===== src/rtl/controlador_playlist.sv =====
// controlador_playlist: playback FSM merging track selection, in-track addressing, skips and playlist modes
module controlador_playlist #(
    parameter int                N_MUSICAS   = 4,
    parameter int                ADDR_W      = 22,
    parameter int                DATA_W      = 8,
    parameter logic [DATA_W-1:0] FIM_WORD    = 8'h00,
    parameter int                SALTO_CURTO = 10,
    parameter int                SALTO_LONGO = 30,
    parameter int                LIMIAR_PREV = 3,
    localparam int               SEL_W       = $clog2(N_MUSICAS)
) (
    input  logic                    clk,
    input  logic                    reset,
    input  logic                    tick,
    input  logic                    play_pause,
    input  logic                    prox,
    input  logic                    prev,
    input  logic                    passa_10s,
    input  logic                    volta_10s,
    input  logic                    passa_30s,
    input  logic                    volta_30s,
    input  logic [1:0]              modo,
    input  logic [DATA_W-1:0]       dado,
    output logic [SEL_W-1:0]        select,
    output logic [ADDR_W-1:0]       endereco,
    output logic [SEL_W+ADDR_W-1:0] addr_rom,
    output logic                    tocando,
    output logic                    troca,
    output logic                    fim_playlist
);
    typedef enum logic [1:0] {PAUSA, TOCA, TROCA, FIM} estado_t;
    localparam logic [SEL_W-1:0] ULTIMA = SEL_W'(N_MUSICAS - 1);

    estado_t             estado, estado_n;
    logic [6:0]          btn, btn_q, borda;
    logic [SEL_W-1:0]    sel_n, sel_inc, sel_rnd, sel_prox, sel_eot, sel_prev, rnd;
    logic [ADDR_W-1:0]   end_n, sub_l, sub_c;
    logic [ADDR_W:0]     soma_l, soma_c;
    logic [15:0]         lfsr;
    logic                ret_q, ret_n, fim_q, run, eot, mudou, fim_eot, reinicia;

    assign btn      = {volta_30s, passa_30s, volta_10s, passa_10s, prev, prox, play_pause};
    assign borda    = btn & ~btn_q;
    assign rnd      = lfsr[SEL_W-1:0];
    assign sel_inc  = select + 1'b1;
    assign sel_rnd  = (rnd == select) ? rnd + 1'b1 : rnd;
    assign sel_prox = (modo == 2'b11) ? sel_rnd : sel_inc;
    assign sel_eot  = (modo == 2'b10) ? select : sel_prox;
    assign fim_eot  = (modo == 2'b00) && (select == ULTIMA);
    assign sel_prev = (select == '0 && !modo[0]) ? select : select - 1'b1;
    assign reinicia = endereco > ADDR_W'(LIMIAR_PREV);
    assign soma_l   = {1'b0, endereco} + (ADDR_W+1)'(SALTO_LONGO);
    assign soma_c   = {1'b0, endereco} + (ADDR_W+1)'(SALTO_CURTO);
    assign sub_l    = (endereco >= ADDR_W'(SALTO_LONGO)) ? endereco - ADDR_W'(SALTO_LONGO) : '0;
    assign sub_c    = (endereco >= ADDR_W'(SALTO_CURTO)) ? endereco - ADDR_W'(SALTO_CURTO) : '0;
    assign run      = (estado == TOCA) ^ borda[0];
    assign addr_rom = {select, endereco};
    assign fim_playlist = fim_q;

    // State register
    always_ff @(posedge clk or negedge reset) begin
        if (!reset) estado <= PAUSA;
        else        estado <= estado_n;
    end

    // Track, address, return flag, button history, shuffle LFSR and end-of-playlist pulse
    always_ff @(posedge clk or negedge reset) begin
        if (!reset) begin
            select   <= '0;
            endereco <= '0;
            ret_q    <= 1'b0;
            btn_q    <= '1;
            lfsr     <= 16'hACE1;
            fim_q    <= 1'b0;
        end else begin
            select   <= sel_n;
            endereco <= end_n;
            ret_q    <= ret_n;
            btn_q    <= btn;
            lfsr     <= {lfsr[14:0], lfsr[15] ^ lfsr[13] ^ lfsr[12] ^ lfsr[10]};
            fim_q    <= (estado_n == FIM) && (estado != FIM);
        end
    end

    // Next state and next track/address: one navigation action per cycle, play_pause in parallel
    always_comb begin
        estado_n = estado;
        sel_n    = select;
        end_n    = endereco;
        ret_n    = ret_q;
        eot      = 1'b0;
        mudou    = 1'b0;
        if (estado == FIM) begin
            if (borda[0]) begin
                estado_n = TOCA;
                sel_n    = '0;
                end_n    = '0;
            end
        end else if (estado == TROCA) begin
            estado_n = ret_q ? TOCA : PAUSA;
        end else begin
            estado_n = run ? TOCA : PAUSA;
            if (borda[1]) begin
                sel_n = sel_prox;
                mudou = 1'b1;
            end else if (borda[2]) begin
                if (reinicia || sel_prev == select) end_n = '0;
                else begin
                    sel_n = sel_prev;
                    mudou = 1'b1;
                end
            end else if (borda[5]) begin
                if (soma_l[ADDR_W]) eot = 1'b1;
                else end_n = soma_l[ADDR_W-1:0];
            end else if (borda[3]) begin
                if (soma_c[ADDR_W]) eot = 1'b1;
                else end_n = soma_c[ADDR_W-1:0];
            end else if (borda[6]) begin
                end_n = sub_l;
            end else if (borda[4]) begin
                end_n = sub_c;
            end else if (estado == TOCA && tick) begin
                if (dado == FIM_WORD || &endereco) eot = 1'b1;
                else end_n = endereco + 1'b1;
            end
            if (eot) begin
                if (fim_eot) estado_n = FIM;
                else begin
                    sel_n = sel_eot;
                    mudou = 1'b1;
                end
            end
            if (mudou) begin
                estado_n = TROCA;
                end_n    = '0;
                ret_n    = run;
            end
            if (estado_n == FIM) begin
                sel_n = ULTIMA;
                end_n = '0;
            end
        end
    end

    // Status outputs decoded from the registered state
    always_comb begin
        tocando = estado == TOCA;
        troca   = estado == TROCA;
    end
endmodule


===== config.mk =====
export PLATFORM = ihp-sg13g2
export DESIGN_NAME = controlador_playlist
export DESIGN_NICKNAME = d
export VERILOG_FILES = /design/src/rtl/controlador_playlist.sv
export SDC_FILE = /design/constraint.sdc
export NUM_CORES = 1
export LEC_CHECK = 0
export ABC_AREA = 1
export BUFFER_PORTS_ARGS = -buffer_cell sg13g2_buf_4
export CORE_MARGIN = 22
export CORE_UTILIZATION = 45
export CTS_CLUSTER_SIZE = 7
export DETAILED_ROUTE_END_ITERATION = 7
export SLEW_MARGIN = 30
export SYNTH_ARGS = -nofsm -noshare
export SYNTH_HDL_FRONTEND = slang
export SYNTH_SLANG_ARGS = --single-unit

===== constraint.sdc =====
create_clock -name clk -period 2.5 [get_ports clk]
set_input_delay 0.125 -clock clk [delete_from_list [all_inputs] [get_ports clk]]
set_output_delay 0.125 -clock clk [all_outputs]
set_load 0.02 [all_outputs]

# After elaboration in Yosys (flattened, before gate mapping)
# Index checks and enable logic that the tools add are counted.
dict set report totals {
  out_inout_bits 51
  register_bits 51
  word_cells 120
  inputBits 20
}
dict set report op_classes {
  n_eq_ne 19
  muxes 60
  n_reduce_logical 15
  n_bitwise 8
  magnitude_cmp 3
  n_addsub 8
}
# cell n
set op_table {}
lappend op_table {{22-bit 2-to-1 mux} 18}
lappend op_table {{2-bit 2-to-1 mux} 21}
lappend op_table {{22-bit by 4-bit adder with 23-bit output (second input constant)} 1}
lappend op_table {{22-bit by 5-bit adder with 23-bit output (second input constant)} 1}
lappend op_table {{22-bit by 1-bit adder with 22-bit output (second input constant)} 1}
lappend op_table {{22-bit by 4-bit >= comparator with 1-bit output (second input constant)} 1}
lappend op_table {{22-bit by 5-bit >= comparator with 1-bit output (second input constant)} 1}
lappend op_table {{22-bit by 2-bit > comparator with 1-bit output (second input constant)} 1}
lappend op_table {{22-bit AND reduction} 1}
lappend op_table {{22-bit by 4-bit subtractor with 22-bit output (second input constant)} 1}
lappend op_table {{22-bit by 5-bit subtractor with 22-bit output (second input constant)} 1}
lappend op_table {{1-bit 2-to-1 mux} 21}
lappend op_table {{2-bit == test (second input constant)} 7}
lappend op_table {{9-bit by 7-bit inequality test with 1-bit output (second input constant)} 1}
lappend op_table {{9-bit nonzero test} 1}
lappend op_table {{8-bit logical NOT} 1}
lappend op_table {{8-bit AND reduction} 1}
lappend op_table {{7-bit AND} 1}
lappend op_table {{7-bit by 4-bit inequality test with 1-bit output (second input constant)} 1}
lappend op_table {{7-bit NOT} 1}
lappend op_table {{6-bit by 3-bit inequality test with 1-bit output (second input constant)} 1}
lappend op_table {{3-bit AND reduction} 2}
lappend op_table {{5-bit by 1-bit inequality test with 1-bit output (second input constant)} 1}
lappend op_table {{5-bit by 4-bit inequality test with 1-bit output (second input constant)} 1}
lappend op_table {{other kinds (13)} 25}

# Longest topological paths before layout
# Gate-level depths: netlist (run 1).
dict set report logic_depth {
  depth_word 22
  depth_mapped 17
  mapped_depth_nobuf 16
}

# Least setup slack after synthesis (run 1)
# Ideal clock, no wire load.
dict set report synth_timing {
  path_kind {register to register}
  start {reg endereco[13]}
  end {reg endereco[1]}
  period_less_slack_ns 1.534
  stages_incl_launch_ff 17
  t_arrival_ns 1.405
  t_required_ns 2.370
  setup_time_ns 0.130
  n_path_buf 3
  path_slack_ns 0.966
  cell_sequence {dfrbpq_1 > buf_4 > nor2_1 > nand2_2 > inv_4 > nand2_2 > nor2_2 > nand3_1 > inv_2 > nor2b_2 > a21oi_2 > inv_2 > nor2_2 > buf_8 > buf_16 > nand2_2 > o21ai_1}
}
dict set report synth_via {
  elab_chain_cells 22
  elab_cells_between_ends 51
  classes_between {add/sub (2); order compare (3); eq/ne (6); mux (35); reduce/logical (5)}
}
# element line_no
set synth_lines {}
lappend synth_lines {{start: declaration} 25} ;# output logic [ADDR_W-1:0] endereco,
lappend synth_lines {{start signal: assignment} 77} ;# endereco <= end_n;
lappend synth_lines {{branches (longest 22 deep; another with 22-bit by 4-bit adder with 23-bit output)} -}
# Several ways; the timed one is not identified. The select of a mux whose other input is x is not followed.
# A chain may end at the register's enable or synchronous reset.

# Final worst setup path (run 1)
dict set report layout_timing {
  start {reg endereco[1]}
  end {reg endereco[0]}
}
# The elaborated chain is that of the path after synthesis.

==> results.py, run 1 <==
metrics = {
    "power_and_ir_drop": {
        "clkPwrFrac": 0.102,
        "netSwitchingFraction": 0.456,
        "p_int_w": 0.00262,
        "switching_power_w": 0.00220,
        "p_per_area_nw_per_um2": 485,
        "ir_drop_mv": 33.8,
        "p_leak_nw": 650,
        "comb_power_share": 0.587,
        "seqPwrFrac": 0.310,
    },
    "grt": {
        "first_global_vias": 5557,
        "antenna_found_initial": 0,
        "gr-total-overflow": 0,
        "grt_pass1_wl_um": 36600,
        "grt_use_total": 0.0927,
        "grt_max_degree": 9,
    },
    "sta": {
        "rsz0062_at_grt": "false",
        "setup_viol": 0,
        "slew_viol_final": 0,
        "clock_skew_ns": 0.00671,
        "drv_fanout": 0,
        "finalHoldViolations": 0,
        "period_minus_slack_ns": 2.13,
        "relSlewSlack": 0.793,
        "min_period_over_period": 0.851,
        "finalSetupTns_ns": 0,
        "fmax_mhz": 470,
        "tightest_slew_ns": 0.519,
    },
    "critical_path": {
        "worstPathRequired_ns": 2.55,
        "critPathLaunchType": "flop",
        "crit_arrival_ns": 2.18,
        "cp-end-kind": "flop",
        "crit_type": "flop to flop",
        "worst-path-max-fanout": 8,
    },
    "placement": {
        "port_buffers": 70,
        "dp_hpwl_um": 19200,
        "globalplace.congestion": 0.596,
    },
    "synth": {
        "yosys_register_bits": 51,
        "synth_cell_types": 33,
        "yosys_warnings": 1,
        "synth_top_area_share": 0.278,
        "syn_nets": 849,
        "synth_top_area_cell": "dfrbpq_1",
        "synth_common_cells": "nand2_1 (255), nor2_1 (89), inv_1 (76)",
        "yosysSeqAreaShare": 0.278,
        "synth-main-ff-cell": "dfrbpq_1",
        "syn_avg_cell_area_sq_um": 10.8,
        "synth_area_sq_um": 8980,
        "synth_cells": 829,
        "synthTopCellsByArea": "dfrbpq_1 (28%), nand2_1 (21%), nor2_1 (7.2%)",
        "synth.most_common_cell": "nand2_1",
    },
    "die": {
        "die_area_sq_um": 34300,
        "dieHeight_um": 185,
        "start_util": 0.455,
        "n_tap_cell": 0,
        "rows": 37,
        "coreArea_sq_um": 19700,
        "io_pins": 71,
        "die_w_um": 185,
    },
    "drt": {
        "wl_um": 23500,
        "drt-initial-drc-count": 368,
        "wl_metal2_um": 10600,
        "first_pass_iters": 5,
        "wire_per_inst_um": 26.1,
        "wl_metal4_um": 1880,
        "final_antenna_net_count": 0,
        "route.metal3.wl_um": 10900,
        "viasPerCell": 6.22,
        "drc": 0,
        "vias": 5597,
    },
    "hold_path": {
        "holdCritPathClass": "input pin to flop",
    },
    "clock_network": {
        "clockBufferDepth": 2,
        "clock_sinks": 51,
        "cts-htree-levels": 3,
        "cts_resized": 0,
        "cts_hold_buffers": 0,
        "clk_pin_slew_ns": 0.04,
        "cts_setup_buffers": 0,
        "cts_made_buffers": 9,
        "clkLatencyLatePin_ns": 0.18,
        "cts_tree": "done",
        "clock-root-buffer": "buf_8",
    },
    "run": {
        "drv_cap": 0,
    },
    "finish": {
        "layout-drive-gt1-share": 0.136,
        "area_growth_syn_to_layout_pct": 10.6,
        "finalNetCount": 917,
        "fin_util": 0.503,
        "diodes": 0,
    },
    "outcome": {
        "status": "finished, final reports clean",
    },
}
[routing by layer]
layer   share of wire  vias up  track usage
Metal4          0.080       18      0.00785
Metal2           0.45     2537        0.215
Metal1              -     2778            -
Metal5         0.0037        -            0
Metal3           0.46      264        0.155
[through the flow]
| stage | std cells | instance area (sq um) | total power, W | hold WS, ns | setup WS (ns) |
|---|---|---|---|---|---|
| 6_report | 900 | 9940 | 0.00482 | 0.0661 | 0.373 |
| 5_1_grt | 900 | 9940 | 0.00517 | 0.0529 | 0.209 |
| 4_1_cts | 900 | 9940 | 0.00481 | 0.0557 | 0.420 |
| 3_5_place_dp | 886 | 9700 | 0.00430 | 0.184 | 0.431 |
| 3_3_place_gp | 886 | 9700 | 0.00428 | 0.186 | 0.504 |
| 2_1_floorplan | 829 | 8980 | 0.00347 | 0.176 | 0.966 |
[area by class of cell]
class	count	area [sq um]
sequential	51	2500
fill	1257	9800
inverter	84	483
clock buffer	9	212
timing repair buffer	120	1380
multi-input combinational	631	5340
clock inverter	5	27.2
[layout by cell type, fill, tap and decap left out, drive strengths merged, types with 5 or more instances in the layout]
master    n
nor4      5
nand2   271
nor3     27
xnor2    18
o21ai    51
nor2    104
buf     129
dfrbpq   51
nand3    66
nand2b    7
a21oi    54
nor2b    10
inv      89
[logic make-up after synthesis]
logic type	Yosys count	synth area share
simple gates	500	0.447
buf+inv	147	0.128
compound gates	111	0.115
flops	51	0.278
xor+xnor	20	0.0323
[path summary, 6_finish.rpt]
check | startpoint | to | slack, ns | cells after the start
worst max-delay path | endereco[1]$_DFFE_PN0P_ | endereco[0]$_DFFE_PN0P_ | 0.37 | 14
worst min-delay path | passa_30s | btn_q[5]$_DFF_PN1_ | 0.07 | 2
worst max register to register | endereco[1]$_DFFE_PN0P_ | endereco[0]$_DFFE_PN0P_ | 0.37 | 14
worst min register to register | lfsr[8]$_DFF_PN0_ | lfsr[9]$_DFF_PN0_ | 0.19 | 0
max in group asynchronous | reset | endereco[15]$_DFFE_PN0P_ | 1.78 | 3
min in group asynchronous | reset | btn_q[5]$_DFF_PN1_ | 0.14 | 1
[worst max-delay path, cell delays in order, from the launching register on]
cell	delay (ns)
dfrbpq_1	0.24
inv_1	0.14
nand2_1	0.11
nor2_2	0.14
nor2_2	0.09
inv_2	0.07
o21ai_1	0.07
nand2_1	0.04
nand2_1	0.10
nand2_2	0.09
nand3_1	0.25
nor2_2	0.22
buf_1	0.25
nand3_1	0.11
nand2_1	0.06
[state kept, by name, indices dropped and copies added, names as in the netlist]
name and count:
lfsr 16, endereco 22, select 2, ret_q 1, btn_q 7, estado 2, fim_playlist 1
[power by group through the flow]
stage / sequential, W / combinational, W / clock (W)
final: 0.00150 / 0.00283 / 0.000494
after global routing: 0.00152 / 0.00310 / 0.000549
after CTS: 0.00150 / 0.00280 / 0.000511
after detailed placement: 0.00151 / 0.00279 / 0
after global placement: 0.00150 / 0.00278 / 0
after floorplan: 0.00152 / 0.00195 / 0
No activity file was read; power rests on OpenSTA's default activity.
==> run 2, diff against run 1 <==
- BUFFER_PORTS_ARGS: -buffer_cell sg13g2_buf_4 -> not set
- CTS_CLUSTER_SIZE: 7 -> 5
- DONT_BUFFER_PORTS: not set -> 1
- clock period: 2.5 -> 2.15 ns (I/O delays scaled with it)
==> run 2 against run 1 <==
Effect of this change:
- core utilization down 3.8 points
- total power up 8.7%
- register-to-register slack worse by 0.19 ns
- sequential cell count unchanged
==> results.py, run 2 (synthesized netlist as in run 1, its figures left out) <==
metrics = {
    "die": {
        "io_pins": 71,
        "rows": 37,
        "die_w_um": 185,
        "die_area_sq_um": 34300,
        "n_tap_cell": 0,
        "coreArea_sq_um": 19700,
        "dieHeight_um": 185,
        "start_util": 0.455,
    },
    "sta": {
        "drv_fanout": 0,
        "clock_skew_ns": 0.00707,
        "fmax_mhz": 508,
        "finalSetupTns_ns": 0,
        "tightest_slew_ns": 0.378,
        "slew_viol_final": 0,
        "min_period_over_period": 0.915,
        "setup_viol": 0,
        "rsz0062_at_grt": "false",
        "period_minus_slack_ns": 1.97,
        "relSlewSlack": 0.849,
        "finalHoldViolations": 0,
    },
    "drt": {
        "wire_per_inst_um": 26.7,
        "first_pass_iters": 5,
        "drc": 0,
        "final_antenna_net_count": 0,
        "wl_um": 22800,
        "drt-initial-drc-count": 381,
        "vias": 5464,
        "viasPerCell": 6.39,
    },
    "run": {
        "drv_cap": 0,
    },
    "finish": {
        "reg_top3": "endereco x22, lfsr x16, btn_q x7",
        "multi_input_area_sq_um": 5350,
        "n_fill_cell": 1308,
        "diodes": 0,
        "regMostFlops": "endereco",
        "area_growth_syn_to_layout_pct": 2.24,
        "largest_register_ffs": 22,
        "ff_latch_area_sq_um": 2500,
        "finalNetCount": 872,
        "final_common_cell": "nand2_1",
        "fin_area_sq_um": 9180,
        "final_cell_mix": "nand2_1 (255), nor2_1 (89), inv_1 (80)",
        "layout-drive-gt1-share": 0.0655,
    },
    "clock_network": {
        "clockBufferDepth": 2,
        "clk_pin_slew_ns": 0.04,
        "cts_tree": "done",
        "cts-htree-levels": 3,
        "clkLatencyLatePin_ns": 0.18,
        "clock_sinks": 51,
        "clock-root-buffer": "buf_8",
        "cts_made_buffers": 9,
    },
    "power_and_ir_drop": {
        "seqPwrFrac": 0.327,
        "comb_power_share": 0.563,
        "p_per_area_nw_per_um2": 571,
        "ir_drop_mv": 11.9,
        "clkPwrFrac": 0.110,
        "p_leak_nw": 676,
        "netSwitchingFraction": 0.474,
        "switching_power_w": 0.00248,
        "p_int_w": 0.00276,
    },
    "critical_path": {
        "crit_arrival_ns": 2.03,
        "worst-path-max-fanout": 6,
        "critical-path-top-delay-family": "simple AND/OR/NAND/NOR gates",
        "crit_slowest_cell": "nand2_1",
        "cp_common_cell": "nand2_1",
        "critPathLaunchType": "flop",
        "r2r_slack_ns": 0.18,
        "slowest_delay_ns": 0.24,
        "cp_cell_sequence": "buf_1 > nand3_1 > nor2_1 > nor2_1 > nand3_1 > nand2_1 > nand2_1 > nand2_1 > nand2_1 > nand2_1 > nand2_1 > nand2_2 > nand2_1",
        "path_buf_inv": 1,
        "crit_type": "flop to flop",
        "worstPathRequired_ns": 2.21,
        "cp-end-kind": "flop",
    },
    "grt": {
        "grt_max_degree": 52,
        "grt_pass1_wl_um": 35200,
        "antenna_found_initial": 0,
        "grt_use_total": 0.0908,
        "gr-total-overflow": 0,
        "first_global_vias": 5350,
    },
    "placement": {
        "placed_area_sq_um": 8800,
        "port_buffers": 0,
        "dp_hpwl_um": 18200,
        "globalplace.congestion": 0.580,
    },
    "outcome": {
        "status": "finished, final reports clean",
    },
    "hold_path": {
        "holdCritPathClass": "input pin to asynchronous set/reset pin",
    },
}
run 2: cell types whose count changed in the layout (fill, tap and decap cells not counted):
| cell | previous run | this run |
|---|---|---|
| inv_1 | 81 | 80 |
| nor3_2 | 2 | 3 |
| nor3_1 | 25 | 24 |
| buf_4 | 70 | 1 |
| dlygate4sd3_1 | 0 | 7 |
| buf_2 | 0 | 1 |
| buf_1 | 50 | 66 |
| inv_2 | 5 | 6 |
run 2: worst paths after layout:
path,to,start,cells after the start
max,endereco[18]$_DFFE_PN0P_,endereco[1]$_DFFE_PN0P_,13
max reg2reg,endereco[18]$_DFFE_PN0P_,endereco[1]$_DFFE_PN0P_,13
min in group clk,fim_playlist$_DFF_PN0_,modo[1],3
min reg2reg,lfsr[7]$_DFF_PN1_,lfsr[6]$_DFF_PN1_,0
max in group asynchronous,lfsr[10]$_DFF_PN1_,reset,0
min,select[1]$_DFFE_PN0P_,reset,0
run 2: worst reg2reg max path: stages (launching register included):
cell      delay, ns
dfrbpq_1       0.21
buf_1          0.21
nand3_1        0.21
nor2_1         0.20
nor2_1         0.16
nand3_1        0.08
nand2_1        0.18
nand2_1        0.24
nand2_1        0.10
nand2_1        0.05
nand2_1        0.05
nand2_1        0.08
nand2_2        0.05
nand2_1        0.03
run 2: cell type report:
cell class,count,share of cell area
clock buffers,9,0.0231
repair buffers,75,0.0672
clock inverters,5,0.00296
multi-input cells,631,0.582
inverters,84,0.0527
flip-flops and latches,51,0.272
run 2: through the flow:
step           power (W)  hold slack [ns]  instances   util  setup WS (ns)
3_5_place_dp     0.00460            0.160        832  0.446          0.177
6_report         0.00524           0.0276        855  0.465          0.182
5_1_grt          0.00563           0.0238        855  0.465         0.0301
2_1_floorplan    0.00404            0.158        829      -          0.616
4_1_cts          0.00520           0.0322        853  0.464          0.172
3_3_place_gp     0.00458            0.159        832  0.446          0.228
run 2: power by group through the flow:
stage          Clock [W]  Sequential, W  Combinational (W)
3_3_place_gp           0        0.00172            0.00286
3_5_place_dp           0        0.00173            0.00287
4_1_cts         0.000588        0.00172            0.00289
5_1_grt         0.000620        0.00174            0.00326
6_report        0.000577        0.00172            0.00295
2_1_floorplan          0        0.00177            0.00227
run 2: routing by layer:
metal | wire, um | GRT usage
Metal3 | 10700 | 0.154
Metal5 | 165 | 0
Metal2 | 10100 | 0.210
Metal4 | 1840 | 0.00559
run 2: timing repair:
item                                    CTS  global route
hold buffers                              7             0
endpoints found under the setup margin    0             6
resized for setup                         0             2
endpoints found under the hold margin     7             0
setup buffers                             0             2
==> run 3, diff against run 2 <==
- CORE_MARGIN: 22 -> 20
- GPL_TIMING_DRIVEN: not set -> 0
- REMOVE_ABC_BUFFERS: not set -> 1
==> run 3 against run 2 <==
Effect of this change:
- cell area is 0.89% higher
- total power is 0.93% higher
- hold slack better by 0.00077 ns
- final cell count is 1.2% lower
- maximum frequency is 1.8% lower
- sequential cell count stayed put
- core utilization is 1.7 points higher
- combinational power is 2% lower
- clock power is 0.7% lower
==> results.py, run 3 (synthesized netlist as in run 1, its figures left out) <==
metrics = {
    "sta": {
        "relSlewSlack": 0.833,
        "period_minus_slack_ns": 2.00,
        "tightest_slew_ns": 0.418,
        "fin_ws_ns": 0.146,
        "slew_viol_final": 0,
        "drv_fanout": 0,
        "rsz0062_at_grt": "false",
        "min_period_over_period": 0.932,
        "setup_viol": 0,
        "clock_skew_ns": 0.00664,
        "finalSetupTns_ns": 0,
        "finalHoldViolations": 0,
        "fmax_mhz": 499,
    },
    "clock_network": {
        "cts_tree": "done",
        "clkLatencyLatePin_ns": 0.18,
        "clk_pin_slew_ns": 0.04,
        "cts-htree-levels": 3,
        "clock_sinks": 51,
        "cts_made_buffers": 9,
        "clock-root-buffer": "buf_8",
        "clockBufferDepth": 2,
    },
    "placement": {
        "dp_hpwl_um": 17600,
        "globalplace.congestion": 0.507,
        "dp.cells": 814,
        "port_buffers": 0,
        "place_ws_ns": -0.881,
        "placed_area_sq_um": 8670,
    },
    "drt": {
        "final_antenna_net_count": 0,
        "drt-initial-drc-count": 396,
        "wire_per_inst_um": 26.9,
        "vias": 5484,
        "first_pass_iters": 5,
        "wl_metal4_um": 1830,
        "drc": 0,
        "wl_metal2_um": 10600,
        "viasPerCell": 6.49,
        "route.metal3.wl_um": 10200,
        "wl_um": 22800,
    },
    "die": {
        "rows": 36,
        "die_area_sq_um": 32900,
        "n_tap_cell": 0,
        "die_w_um": 181,
        "dieHeight_um": 181,
        "io_pins": 71,
        "start_util": 0.468,
        "coreArea_sq_um": 19200,
    },
    "power_and_ir_drop": {
        "switching_power_w": 0.00247,
        "p_int_w": 0.00282,
        "clkPwrFrac": 0.108,
        "ir_drop_mv": 10.8,
        "seqPwrFrac": 0.345,
        "comb_power_share": 0.546,
        "netSwitchingFraction": 0.467,
        "p_leak_nw": 645,
        "p_per_area_nw_per_um2": 571,
    },
    "critical_path": {
        "worst-path-max-fanout": 9,
        "worstPathRequired_ns": 2.21,
        "path_buf_inv": 1,
        "cp_common_cell": "nand2_1",
        "cp-end-kind": "flop",
        "crit_arrival_ns": 2.06,
        "critPathLaunchType": "flop",
        "crit_slowest_cell": "dfrbpq_1",
        "crit_type": "flop to flop",
        "critical-path-top-delay-family": "simple AND/OR/NAND/NOR gates",
        "cp_cell_sequence": "nand2_1 > nand2_1 > nand2_1 > nor2_2 > nand2_1 > o21ai_1 > nand2_1 > nand2_1 > nand2_2 > nand3_1 > nor2_2 > buf_1 > nand2_1 > nand2_1",
        "slowest_delay_ns": 0.40,
    },
    "grt": {
        "first_global_vias": 5107,
        "grt_pass1_wl_um": 34600,
        "grt_max_degree": 52,
        "antenna_found_initial": 0,
        "gr-total-overflow": 0,
        "grt_use_total": 0.0910,
    },
    "finish": {
        "reg_top3": "endereco x22, lfsr x16, btn_q x7",
        "fin_util": 0.483,
        "layout-drive-gt1-share": 0.110,
        "finalNetCount": 862,
        "largest_register_ffs": 22,
        "final_cell_mix": "nand2_1 (251), nor2_1 (85), inv_1 (80)",
        "regMostFlops": "endereco",
        "diodes": 0,
        "final_common_cell": "nand2_1",
        "fin_area_sq_um": 9270,
        "area_growth_syn_to_layout_pct": 3.15,
        "fin_cells": 845,
    },
    "hold_path": {
        "holdCritPathClass": "input pin to asynchronous set/reset pin",
    },
    "outcome": {
        "status": "finished, final reports clean",
    },
    "run": {
        "drv_cap": 0,
    },
}
run 3: changes by cell type in the layout (fill, tap and decap cells not counted), sizes merged:
cell,change
buf,-10
run 3: power by group through the flow:
stage | logic, W | clock network [W] | registers [W]
6_report | 0.00289 | 0.000573 | 0.00183
2_1_floorplan | 0.00168 | 0 | 0.00204
3_3_place_gp | 0.00215 | 0 | 0.00218
4_1_cts | 0.00275 | 0.000595 | 0.00182
5_1_grt | 0.00316 | 0.000630 | 0.00186
3_5_place_dp | 0.00267 | 0 | 0.00183
run 3: cell type report:
type	instances	area, sq um
Fill cell	1259	9940
Multi-Input combinational cell	631	5370
Clock inverter	5	27.2
Sequential cell	51	2510
Timing Repair Buffer	65	659
Clock buffer	9	212
Inverter	84	488
run 3: per-layer routing:
layer,global-route usage,share of wire,vias to the layer above
Metal5,0,0.0030,-
Metal4,0.00285,0.080,9
Metal3,0.148,0.45,271
Metal2,0.221,0.47,2538
Metal1,-,-,2666
run 3: repair_timing:
item	CTS	global route
setup buffers	11	1
endpoints found under the setup margin	22	20
hold buffers	7	0
pin swaps	3	3
resized for setup	19	34
hold endpoints to repair	7	0
run 3: through the flow:
step                      hold WS, ns  power (W)
after floorplan                 0.158    0.00372
after global placement          0.160    0.00433
after detailed placement        0.161    0.00450
after CTS                      0.0406    0.00517
after global routing           0.0235    0.00566
final                          0.0284    0.00529
run 3: path summary, 6_finish.rpt:
path / startpoint / to / slack (ns) / cells after the start
setup / recovery: endereco[2]$_DFFE_PN0P_ / endereco[21]$_DFFE_PN0P_ / 0.15 / 14
hold / removal: reset / endereco[16]$_DFFE_PN0P_ / 0.03 / 0
setup reg to reg: endereco[2]$_DFFE_PN0P_ / endereco[21]$_DFFE_PN0P_ / 0.15 / 14
hold reg to reg: lfsr[2]$_DFF_PN0_ / lfsr[3]$_DFF_PN0_ / 0.19 / 0
max in group asynchronous: reset / endereco[6]$_DFFE_PN0P_ / 2.06 / 0
min in group clk: modo[1] / fim_playlist$_DFF_PN0_ / 0.12 / 3
